$ cat config.mk
export PLATFORM = asap7
export DESIGN_NAME = frame_word_aligner
export DESIGN_NICKNAME = d
export VERILOG_FILES = /design/src/rtl/frame_word_aligner.sv
export SDC_FILE = /design/constraint.sdc
export NUM_CORES = 1
export LEC_CHECK = 0
export ABC_AREA = 1
export BUFFER_PORTS_ARGS = -buffer_cell BUFx2_ASAP7_75t_R
export CORE_MARGIN = 1
export CORE_UTILIZATION = 57
export CORNER = TC
export CTS_BUF_LIST = BUFx8_ASAP7_75t_R
export CTS_CLUSTER_SIZE = 25
export DETAILED_ROUTE_END_ITERATION = 8
export GPL_TIMING_DRIVEN = 0
export PLACE_DENSITY = 0.87
export SETUP_SLACK_MARGIN = 15.0
export SLEW_MARGIN = 20
export SYNTH_ARGS = -nofsm -noshare
export SYNTH_HDL_FRONTEND = slang
export SYNTH_SLANG_ARGS = --single-unit
export TNS_END_PERCENT = 1
$ cat constraint.sdc
# times in ps, capacitances in fF
create_clock -name clk -period 360 [get_ports clk]
set_clock_uncertainty 10 [all_clocks]
set_input_delay 54 -clock clk [delete_from_list [all_inputs] [get_ports clk]]
set_output_delay 54 -clock clk [all_outputs]
set_load 10 [all_outputs]
$ cat src/rtl/frame_word_aligner.sv
// Frame word aligner: steps the deserializer slip address until the sync
// pattern is found, confirms lock over consecutive good frames, then forwards frames.
`timescale 1ns/1ps
module frame_word_aligner #(
    parameter int          FRAMEWIDTH    = 40,
    parameter int          ADDRWIDTH     = 6,
    parameter logic [15:0] SYNC_PATTERN  = 16'h3C5C,
    parameter int          SETTLE_CYCLES = 4,
    parameter int          LOCK_COUNT    = 8,
    parameter int          UNLOCK_COUNT  = 4
) (
    input  logic                  clk,
    input  logic                  reset,
    input  logic [FRAMEWIDTH-1:0] din,
    output logic [ADDRWIDTH-1:0]  wordAddr,
    output logic                  aligned,
    output logic [FRAMEWIDTH-1:0] dout,
    output logic                  doutValid,
    output logic [15:0]           slipCount,
    output logic [19:0]           frameErrorCount,
    output logic [7:0]            relockCount
);
    localparam int SW = $clog2(SETTLE_CYCLES + 2);
    localparam int GW = $clog2(LOCK_COUNT + 2);
    localparam int BW = $clog2(UNLOCK_COUNT + 2);
    localparam logic [SW-1:0]        SETTLE_N  = SW'(SETTLE_CYCLES);
    localparam logic [GW-1:0]        LOCK_LAST = GW'(LOCK_COUNT - 1);
    localparam logic [BW-1:0]        BAD_LAST  = BW'(UNLOCK_COUNT - 1);
    localparam logic [ADDRWIDTH-1:0] ADDR_LAST = ADDRWIDTH'(FRAMEWIDTH - 1);

    typedef enum logic [1:0] {SETTLE, SEARCH, CONFIRM, LOCKED} state_t;

    state_t                state_q, state_d;
    logic [SW-1:0]         settle_q, settle_d;
    logic [ADDRWIDTH-1:0]  addr_q, addr_d;
    logic [GW-1:0]         good_run_q, good_run_d;
    logic [BW-1:0]         bad_run_q, bad_run_d;
    logic [15:0]           slip_q, slip_d;
    logic [19:0]           ferr_q, ferr_d;
    logic [7:0]            relock_q, relock_d;
    logic [FRAMEWIDTH-1:0] dout_q, dout_d;
    logic                  dout_valid_q, dout_valid_d;
    logic                  aligned_q, aligned_d;
    logic                  good;
    logic                  slip_req;
    logic [1:0]            frame_type;

    // Header (00) and filler (10) are the only legal frame types behind the sync word.
    assign frame_type = din[FRAMEWIDTH-17 -: 2];
    assign good = (din[FRAMEWIDTH-1 -: 16] == SYNC_PATTERN) &&
                  ((frame_type == 2'b00) || (frame_type == 2'b10));

    always_comb begin
        state_d    = state_q;
        settle_d   = settle_q;
        addr_d     = addr_q;
        good_run_d = good_run_q;
        bad_run_d  = bad_run_q;
        slip_d     = slip_q;
        ferr_d     = ferr_q;
        relock_d   = relock_q;
        slip_req   = 1'b0;
        case (state_q)
            SETTLE: begin
                if (settle_q > SW'(1)) begin
                    settle_d = settle_q - 1'b1;
                end else begin
                    settle_d = '0;
                    state_d  = SEARCH;
                end
            end
            SEARCH: begin
                if (good) begin
                    good_run_d = GW'(1);
                    bad_run_d  = '0;
                    state_d    = (LOCK_COUNT <= 1) ? LOCKED : CONFIRM;
                end else begin
                    slip_req = 1'b1;
                end
            end
            CONFIRM: begin
                if (good) begin
                    good_run_d = good_run_q + 1'b1;
                    if (good_run_q >= LOCK_LAST) begin
                        state_d   = LOCKED;
                        bad_run_d = '0;
                    end
                end else begin
                    slip_req   = 1'b1;
                    good_run_d = '0;
                end
            end
            LOCKED: begin
                if (good) begin
                    bad_run_d = '0;
                end else begin
                    if (ferr_q != '1) ferr_d = ferr_q + 1'b1;
                    bad_run_d = bad_run_q + 1'b1;
                    // Drop back to SEARCH on the same address so it is retested first.
                    if (bad_run_q >= BAD_LAST) begin
                        state_d    = SEARCH;
                        bad_run_d  = '0;
                        good_run_d = '0;
                        if (relock_q != '1) relock_d = relock_q + 1'b1;
                    end
                end
            end
            default: state_d = SETTLE;
        endcase
        if (slip_req) begin
            addr_d   = (addr_q == ADDR_LAST) ? '0 : addr_q + 1'b1;
            settle_d = SETTLE_N;
            state_d  = SETTLE;
            if (slip_q != '1) slip_d = slip_q + 1'b1;
        end
    end

    // Output register keys off the next state so dout is zero whenever aligned is low.
    assign aligned_d    = (state_d == LOCKED);
    assign dout_d       = aligned_d ? din : '0;
    assign dout_valid_d = aligned_d && good;

    always_ff @(posedge clk or negedge reset) begin
        if (!reset) begin
            state_q      <= SETTLE;
            settle_q     <= SETTLE_N;
            addr_q       <= '0;
            good_run_q   <= '0;
            bad_run_q    <= '0;
            slip_q       <= '0;
            ferr_q       <= '0;
            relock_q     <= '0;
            dout_q       <= '0;
            dout_valid_q <= 1'b0;
            aligned_q    <= 1'b0;
        end else begin
            state_q      <= state_d;
            settle_q     <= settle_d;
            addr_q       <= addr_d;
            good_run_q   <= good_run_d;
            bad_run_q    <= bad_run_d;
            slip_q       <= slip_d;
            ferr_q       <= ferr_d;
            relock_q     <= relock_d;
            dout_q       <= dout_d;
            dout_valid_q <= dout_valid_d;
            aligned_q    <= aligned_d;
        end
    end

    assign wordAddr        = addr_q;
    assign aligned         = aligned_q;
    assign dout            = dout_q;
    assign doutValid       = dout_valid_q;
    assign slipCount       = slip_q;
    assign frameErrorCount = ferr_q;
    assign relockCount     = relock_q;
endmodule

## Word level (Yosys, flattened, before mapping)

Index checks and enable logic that the tools add are counted.

| cells by class | value |
|---|---|
| add/sub/neg operators | 7 |
| order comparisons | 3 |
| eq/ne operators | 15 |
| mux-type cells | 26 |
| bitwise logic cells | 1 |
| reduce and logical (&&, ||, !) cells | 13 |

Operator list:

| kind | count |
|---|---|
| 40-bit 2-to-1 mux | 1 |
| 3-bit 2-to-1 mux | 8 |
| 20-bit by 1-bit adder with 20-bit output, second input constant | 1 |
| 20-bit inequality test, second input constant | 1 |
| 16-bit by 1-bit adder with 16-bit output, second input constant | 1 |
| 16-bit by 14-bit equality test with 1-bit output, second input constant | 1 |
| 4-bit 2-to-1 mux | 4 |
| 16-bit inequality test, second input constant | 1 |
| 2-bit 2-to-1 mux | 7 |
| 4-bit case mux with 3 select lines | 1 |
| 4-bit AND reduction | 3 |
| 2-bit inequality test, second input constant | 5 |
| 3-bit case mux with 3 select lines | 1 |
| 8-bit by 1-bit adder with 8-bit output, second input constant | 1 |
| 2-bit equality test, second input constant | 4 |
| 8-bit inequality test, second input constant | 1 |
| 2-bit case mux with 4 select lines | 1 |
| 6-bit by 1-bit adder with 6-bit output, second input constant | 1 |
| 6-bit equality test, second input constant | 1 |
| 6-bit 2-to-1 mux | 1 |
| 4-bit by 1-bit adder with 4-bit output, second input constant | 1 |
| 4-bit by 3-bit greater-or-equal comparator with 1-bit output, second input constant | 1 |
| 2-bit zero test | 2 |
| 3-bit by 1-bit adder with 3-bit output, second input constant | 1 |
| other kinds (13) | 15 |

| word-level totals | value |
|---|---|
| flip-flop bits (word level) | 104 |
| bits of input ports | 42 |
| output and inout port bits | 92 |

## Longest topological paths before layout

Gate-level depths: netlist of the first run.

| logic depth | value |
|---|---|
| word-level depth | 8 |
| gate-level depth with buffers | 11 |

## Least setup slack after synthesis of the first run

No wires, ideal clock.

| timing path | value |
|---|---|
| kind | register to register |
| from | reg slip_q[12], in the netlist slipCount[12] |
| to | reg slip_q[6], in the netlist slipCount[6] |
| library setup time | 19.7 ps |
| arrival time | 314.0 ps |
| setup slack | 16.3 ps |
| stages on the path, launching flop included | 9 |
| path buffers | 0 |
| cell sequence | DFFASRHQNx1 -> INVx1 -> AND4x1 -> NAND3x1 -> NOR2x1 -> NOR2x1 -> INVx1 -> NOR2x1 -> XOR2x2 |

| between the ends | value |
|---|---|
| longest elaborated chain between the ends | 2 |

RTL lines:

| item | RTL line | text |
|---|---|---|
| from (decl) | 38 | `logic [15:0] slip_q, slip_d;` |
| from (signal assigned) | 142 | `slip_q <= slip_d;` |
| 16-bit inequality test | 114 | `if (slip_q != '1) slip_d = slip_q + 1'b1;` |
| 2-bit AND reduction (no source line) | - |  |

No other way between the ends.
A chain may end at the register's enable or synchronous reset.

## Worst setup path in the final report of the first run

| timing path | value |
|---|---|
| from | reg ferr_q[1], in the netlist frameErrorCount[1] |
| to | reg ferr_q[9], in the netlist frameErrorCount[9] |

| between the ends | value |
|---|---|
| longest elaborated chain between the ends | 2 |
| elaborated cells between the ends (all ways) | 3 |
| those cells by class | add/sub: 1; eq/ne: 1; reduce/logical: 1 |

RTL lines:

| item | RTL line | text |
|---|---|---|
| from (decl) | 39 | `logic [19:0] ferr_q, ferr_d;` |
| from (signal assigned) | 143 | `ferr_q <= ferr_d;` |
| parallel branches: the longest is 2 deep, another holds 20-bit by 1-bit adder with 20-bit output | - |  |

Parallel ways; which one is timed is not known.

==> results of run 1 <==
-- how the worst max path moves through the flow --
stage / slack, ps / cells past startpoint / start / to
after floorplan: 16 / 8 / slipCount[12] / slipCount[6]
after global routing: 7 / 9 / frameErrorCount[1] / frameErrorCount[14]
after global placement: -5 / 9 / frameErrorCount[1] / frameErrorCount[14]
final: 18 / 9 / frameErrorCount[1] / frameErrorCount[9]
after CTS: 5 / 10 / state_q[0] / dout[23]
after detailed placement: -9 / 9 / frameErrorCount[1] / frameErrorCount[14]
-- worst reg2reg max path, stage delays in order, from the launching register on --
cell,delay (ps)
DFFASRHQNx1,73
NOR2x2,27
NAND3x2,31
NOR3x2,29
NAND3x2,31
NOR3x2,25
AOI21x1,34
BUFx6f,35
AOI21x1,18
NOR2x2,11
-- state kept, by name, indices dropped and copies added (netlist names) --
name / count
dout: 40
frameErrorCount: 20
slipCount: 16
relockCount: 8
wordAddr: 6
good_run_q: 4
settle_q: 3
bad_run_q: 2
state_q: 2
aligned: 1
doutValid: 1
-- cells by family after synthesis --
kind of cell	share of synthesized area
compound gates	0.0902
xor+xnor	0.0566
buf+inv	0.0868
flops	0.511
other cells	0.000572
simple gates	0.255
-- cell usage after synthesis --
library cell / number / area share
DFFASRHQNx1: 103 / 0.51
INVx8: 1 / 0.0019
AND4x1: 9 / 0.012
INVx2: 1 / 0.00076
AND3x2: 1 / 0.0013
NOR3x2: 2 / 0.0076
NAND3x1: 4 / 0.0084
XOR2x2: 27 / 0.057
BUFx3: 5 / 0.0057
OR3x1: 7 / 0.0080
NOR2x2: 9 / 0.017
INVx3: 2 / 0.0019
OAI21x1: 17 / 0.026
INVx1: 122 / 0.070
AND2x2: 64 / 0.073
TIEHIx1: 1 / 0.00057
AOI21x1: 23 / 0.035
NOR3x1: 1 / 0.0021
OR4x1: 1 / 0.0013
NOR2x1: 50 / 0.057
BUFx2: 3 / 0.0029
NAND2x2: 1 / 0.0019
NAND3x2: 2 / 0.0076
BUFx6f: 2 / 0.0038
AND3x1: 15 / 0.017
AOI22x1: 2 / 0.0038
AO21x1: 14 / 0.016
OA21x2: 7 / 0.0093
NAND2x1: 35 / 0.040
-- power breakdown --
group	total, mW	internal [mW]	switching [mW]
logic	0.320	0.114	0.206
registers	0.295	0.267	0.0281
clock network	0.224	0.103	0.121
total	0.839	0.483	0.355
-- stage by stage --
step	utilization	total power [mW]	hold WS, ps	setup TNS (ps)
floorplan	-	0.555	17.3	0
global placement	0.714	0.608	45.4	-24.9
detailed placement	0.720	0.618	45.4	-73.1
CTS	0.741	0.839	3.77	0
global route	0.747	0.869	2.64	0
finish	0.747	0.839	4.86	0
-- cell type report --
cell class / count / area (sq um) / area share
plain buffers: 10 / 0.991 / 0.0102
clock buffers: 10 / 1.75 / 0.0180
clock inverters: 6 / 0.729 / 0.00748
inverters: 126 / 5.69 / 0.0584
multi-input cells: 291 / 30.8 / 0.316
flip-flops and latches: 103 / 39.0 / 0.401
well taps: 84 / 2.45 / 0.0251
tie cells: 103 / 4.51 / 0.0463
repair buffers: 145 / 11.5 / 0.118
-- repair_timing --
| item | 4_1_cts | 5_1_grt |
|---|---|---|
| setup buffers | 2 | 7 |
| endpoints found under the setup margin | 51 | 60 |
| hold buffers | 1 | 0 |
| pin swaps | 1 | 0 |
| gates resized for setup | 0 | 4 |
| endpoints found under the hold margin | 18 | 0 |
-- metal layers --
| layer | GRT usage | wire length [um] | part of all wire | up-vias |
|---|---|---|---|---|
| M1 | - | - | - | 1986 |
| M4 | 0.0253 | 111 | 0.080 | 105 |
| M6 | 0 | 0 | 0 | 0 |
| M7 | 0 | 0 | 0 | - |
| M2 | 0.190 | 430 | 0.31 | 2657 |
| M5 | 0.0482 | 92 | 0.067 | 0 |
| M3 | 0.212 | 745 | 0.54 | 278 |
==> results.md, run 1 <==
* Worst-Skew Late Latency at 56 ps
* Pre-CTS WS at -8.97 ps
* Slowest-stage cell, CP: DFFASRHQNx1
* Final non-filler cell total at between 800 and 900
* Root Driver: BUFx8
* # fillers at 676
* Post-DRT Antenna Nets at 0
* Final HPWL DP at 1100 um
* First-pass GRT wire length at 2280 um
* Crit Reg-Reg Startpoint: frameErrorCount[1]
* Reg2Reg Setup Slack at around 18 ps
* Pins Over Slew Limit at 0
* Floorplan core area at 130 sq um
* Yosys reg bits at 103
* Number of inserted diodes at 0
* Number of top-level pins at 134
* Yosys cell types at 29
* Avg WL per Cell at between 1.5 and 2 um
* R2R cell count at 9
* Actual slew at the worst max-slew pin at just over 80 ps
* Largest net degree at the start of global routing at 45
* Most frequent cells in the layout: BUFx2 (133), INVx1 (122), DFFASRHQNx1 (103), TIEHIx1 (103), AND2x2 (64)
* Crit-path leading delay family: simple AND/OR/NAND/NOR gates
* R2r endpoint: frameErrorCount[9]
* Cts bufs inserted at 9
* Mean Syn Cell Area at about 0.14 sq um
* CTS tree: done
* Hold EP: dout[11]
* MaxCap Viol Count at 0
* Via-to-Cell Ratio at between 5 and 6
* Row Count at 42
* Final nets at roughly 830
* Unrepaired setup endpoints after global routing: yes
* WL final at 1380 um
* Final worst path period share at 0.950
* First DRT Iteration DRCs at slightly below 70
* Crit path DAT at between 300 and 400 ps
* Tot GR Track Use at 0.0972
* Hold Startpoint: din[11]
* Placed insts at ~850
* Post-Synthesis Cells at approximately 530
* Port Buffer Count at 133
* Die W at ~14 um
* DRT Pass-1 Iters at 4
* Total number of vias at 5026
* PwrDens at 8610 mW/mm^2
* Min Tclk post-route at 342 ps
* CP peak stage delay at between 70 and 80 ps
* Slew headroom at 0.742
* Finished Cell Area at 97.4 sq um
* Setup WS post-layout at ~18 ps
* F_max at approximately 2.9 GHz
* Worst Setup Path Type: register to register
* Initial Util at 0.586
* CP Data Required Time at a little under 400 ps
* Most common library cell in the layout ignoring fill and taps: BUFx2
* CP Cell Sequence: NOR2x2 -> NAND3x2 -> NOR3x2 -> NAND3x2 -> NOR3x2 -> AOI21x1 -> BUFx6f -> AOI21x1 -> NOR2x2
* Setup-failing EPs final at 0
* Seq/Total Area, Yosys at 0.511
* Die area at around 180 sq um
* Crit-path max FO at 10
* Lkg Pwr at 77.7 nW
* Residual DRC at 0
* Total of warnings raised by yosys at 1
* Die height at about 14 um
* Crit path capture type: register
* Clock sinks at between 100 and 150
* HP Class: input pin to register
* Area Overhead vs Synth at 27.4%
* Worst hold stages at 2
* H-tree Lvls at 3
* Critical path buffer and inverter count at 1
* Final hold viol count at 0
* Worst-path clk slew at 21 ps
* CTS max path bufs at 2
* Post-Syn Area at roughly 76 sq um
* Setup crit start kind: register
* Dpl cell area at 94.0 sq um
* GR Overflow Total at 0
* Layout cell share with drive strength beyond 1 at 0.364
* Maximum vdd drop at about 0.0054 V
* Vias in the first global route at 5064
* Status: finished, final reports clean
* Gpl congestion at 0.558
Power figures use the tool's default switching activity.
==> inputs of run 2 (changes only) <==
CELL_PAD_IN_SITES_DETAIL_PLACEMENT = 1   (was default)
CELL_PAD_IN_SITES_GLOBAL_PLACEMENT = 1   (was default)
CORE_UTILIZATION = 45   (was 57)
==> run 2 against run 1 <==
Compared with the run above:
- maximum frequency up 0.19%
- via count up 1.9%
- sequential power about the same
- final cell count up 0.57%
- first-iteration DRC count up 100%
- global-route usage down 1.2 points
- design area down 0.33%
- critical endpoint is now dout[25]
- sequential cell count unchanged
- non-clock buffer count down 5
- routed wire length up 12%
- sequential share of layout area up 0.13 points
- utilization down 16 points
==> results.md, run 2 (same netlist as run 1, synthesis figures left out) <==
* Status: finished, final reports clean
* First-pass GRT wire length at 2510 um (+9.8%)
* Pwr Total at 840 uW (+0.12%)
* Final non-filler cell total at 883 (+0.57%)
* Via-to-Cell Ratio at 5.80 (+1.3%)
* Setup WS post-layout at 18.6 ps (+0.654 ps)
* Crit path DAT at 371 ps (about the same)
* Actual slew at the worst max-slew pin at 78.9 ps (-3.75 ps)
* Reg2Reg Setup Slack at 19 ps (about the same)
* Cts bufs inserted at 9 (unchanged)
* Setup crit start kind: register
* Critical path buffer and inverter count at 4 (+3)
* Most frequent cells in the layout: BUFx2 (133), INVx1 (121), DFFASRHQNx1 (103), TIEHIx1 (103), AND2x2 (64)
* Gpl congestion at 0.552 (-1.1%)
* CP Cell Sequence: BUFx3 -> INVx1 -> NOR2x1 -> NOR2x1 -> AOI21x1 -> BUFx3 -> NOR2x1 -> AOI21x1 -> NOR2x1 -> BUFx3 -> AND2x2
* Worst hold stages at 2 (unchanged)
* Residual DRC at 0 (unchanged)
* Worst Setup Path Type: register to register
* Tot GR Track Use at 0.0852 (-0.0120)
* Max FFs per register at 40 (unchanged)
* Number of inserted diodes at 0 (unchanged)
* Min Tclk post-route at 341 ps (-0.654 ps)
* Number of top-level pins at 134 (unchanged)
* DRT Pass-1 Iters at 4 (unchanged)
* Final hold viol count at 0 (unchanged)
* Pre-CTS WS at -12.9 ps (-3.95 ps)
* Net Switching at 365 uW (+2.6%)
* Area Overhead vs Synth at 27.0%
* Total number of vias at 5121 (+1.9%)
* Final nets at 826 (-0.60%)
* Vias in the first global route at 5310 (+4.9%)
* Largest net degree at the start of global routing at 49 (+8.9%)
* Die area at 226 sq um (+23%)
* Layout cell share with drive strength beyond 1 at 0.360 (-0.00403)
* Pins Over Slew Limit at 0 (unchanged)
* Unrepaired setup endpoints after global routing: yes
* Hold Startpoint: din[6]
* CP peak stage delay at 57 ps (-16 ps)
* Final HPWL DP at 1260 um (+14%)
* Switch share at 0.434 (+0.0106)
* CP Data Required Time at 389 ps (about the same)
* Final worst path period share at 0.948 (-0.00182)
* Most common library cell in the layout ignoring fill and taps: BUFx2
* Worst-path clk slew at 21 ps (about the same)
* Root Driver: BUFx8
* R2r endpoint: dout[25]
* Maximum vdd drop at 0.00315 V (-41%)
* Crit-path leading delay family: buffers and inverters
* Crit-path max FO at 10 (unchanged)
* Placed insts at 862 (+1.2%)
* CTS tree: done
* R2R cell count at 11 (+2)
* Post-DRT Antenna Nets at 0 (unchanged)
* Initial Util at 0.465 (-0.121)
* Port Buffer Count at 133 (unchanged)
* HP Class: input pin to register
* Final core occ at 0.590 (-0.156)
* First DRT Iteration DRCs at 138 (+100%)
* Die W at 15.0 um (+11%)
* Slew headroom at 0.753 (+0.0117)
* Flop pwr share at 0.350 (about the same)
* Row Count at 47 (+12%)
* Internal Power at 475 uW (-1.7%)
* Avg WL per Cell at 1.75 um (+11%)
* Crit path top cell by count: NOR2x1
* Die height at 15.0 um (+11%)
* Worst-Skew Late Latency at 56 ps (about the same)
* Clock sinks at 103 (unchanged)
* PwrDens at 8650 mW/mm^2 (+0.45%)
* F_max at 2.93 GHz (+0.19%)
* Floorplan core area at 164 sq um (+26%)
* GR Overflow Total at 0 (unchanged)
* Crit Reg-Reg Startpoint: state_q[1]
* Setup-failing EPs final at 0 (unchanged)
* MaxCap Viol Count at 0 (unchanged)
* Clock power frac at 0.267 (about the same)
* Gate power share at 0.382 (about the same)
* H-tree Lvls at 3 (unchanged)
* WL final at 1540 um (+12%)
* Crit path capture type: register
* Hold WS at 4.47 ps (-0.395 ps)
* Slowest-stage cell, CP: DFFASRHQNx1
* Lkg Pwr at 76.5 nW (-1.6%)
* CTS max path bufs at 2 (unchanged)
* Hold EP: dout[6]
run 2: per-layer routing:
metal,track usage,up-vias,wire length (um)
M2,0.161,2817,512
M5,0.0342,0,83
M4,0.0183,109,69
M3,0.198,220,877
M6,0,0,0
M1,-,1975,-
M7,0,-,0
run 2: layout make-up:
class	instances	area, sq um
inverter	126	5.70
clock buffer	9	1.57
sequential	103	39.0
timing repair buffer	140	10.9
clock inverter	7	0.889
tap	94	2.74
multi-input combinational	291	30.7
tie	103	4.51
buffer	10	0.991
fill	1250	67.4
run 2: metrics by stage:
step / cell area, sq um / setup TNS (ps)
after detailed placement: 94.1 / -119
final: 97.1 / 0
after global placement: 93.4 / -26.6
after floorplan: 80.9 / 0
after CTS: 96.9 / 0
after global routing: 97.1 / 0
run 2: what timing repair did:
item	CTS	global route
setup buffers	3	1
hold buffers	1	0
pin swaps	1	0
resized for setup	0	4
hold endpoints to repair	18	0
setup endpoints to repair	54	60
run 2: worst max path at each step:
stage / startpoint / endpoint / slack [ps] / depth (start not counted)
after floorplan: slipCount[12] / slipCount[6] / 16 / 8
final: state_q[1] / dout[25] / 19 / 11
after detailed placement: frameErrorCount[1] / frameErrorCount[14] / -13 / 9
after CTS: frameErrorCount[1] / frameErrorCount[10] / 11 / 9
after global routing: state_q[1] / dout[15] / 1 / 11
after global placement: frameErrorCount[1] / frameErrorCount[14] / -6 / 9
run 2: power by group through the flow:
stage                     logic, mW  registers, mW  clock network [mW]
after floorplan               0.256          0.298                   0
after global placement        0.308          0.302                   0
after detailed placement      0.317          0.303                   0
after CTS                     0.322          0.294               0.228
after global routing          0.335          0.296               0.238
final                         0.321          0.294               0.225
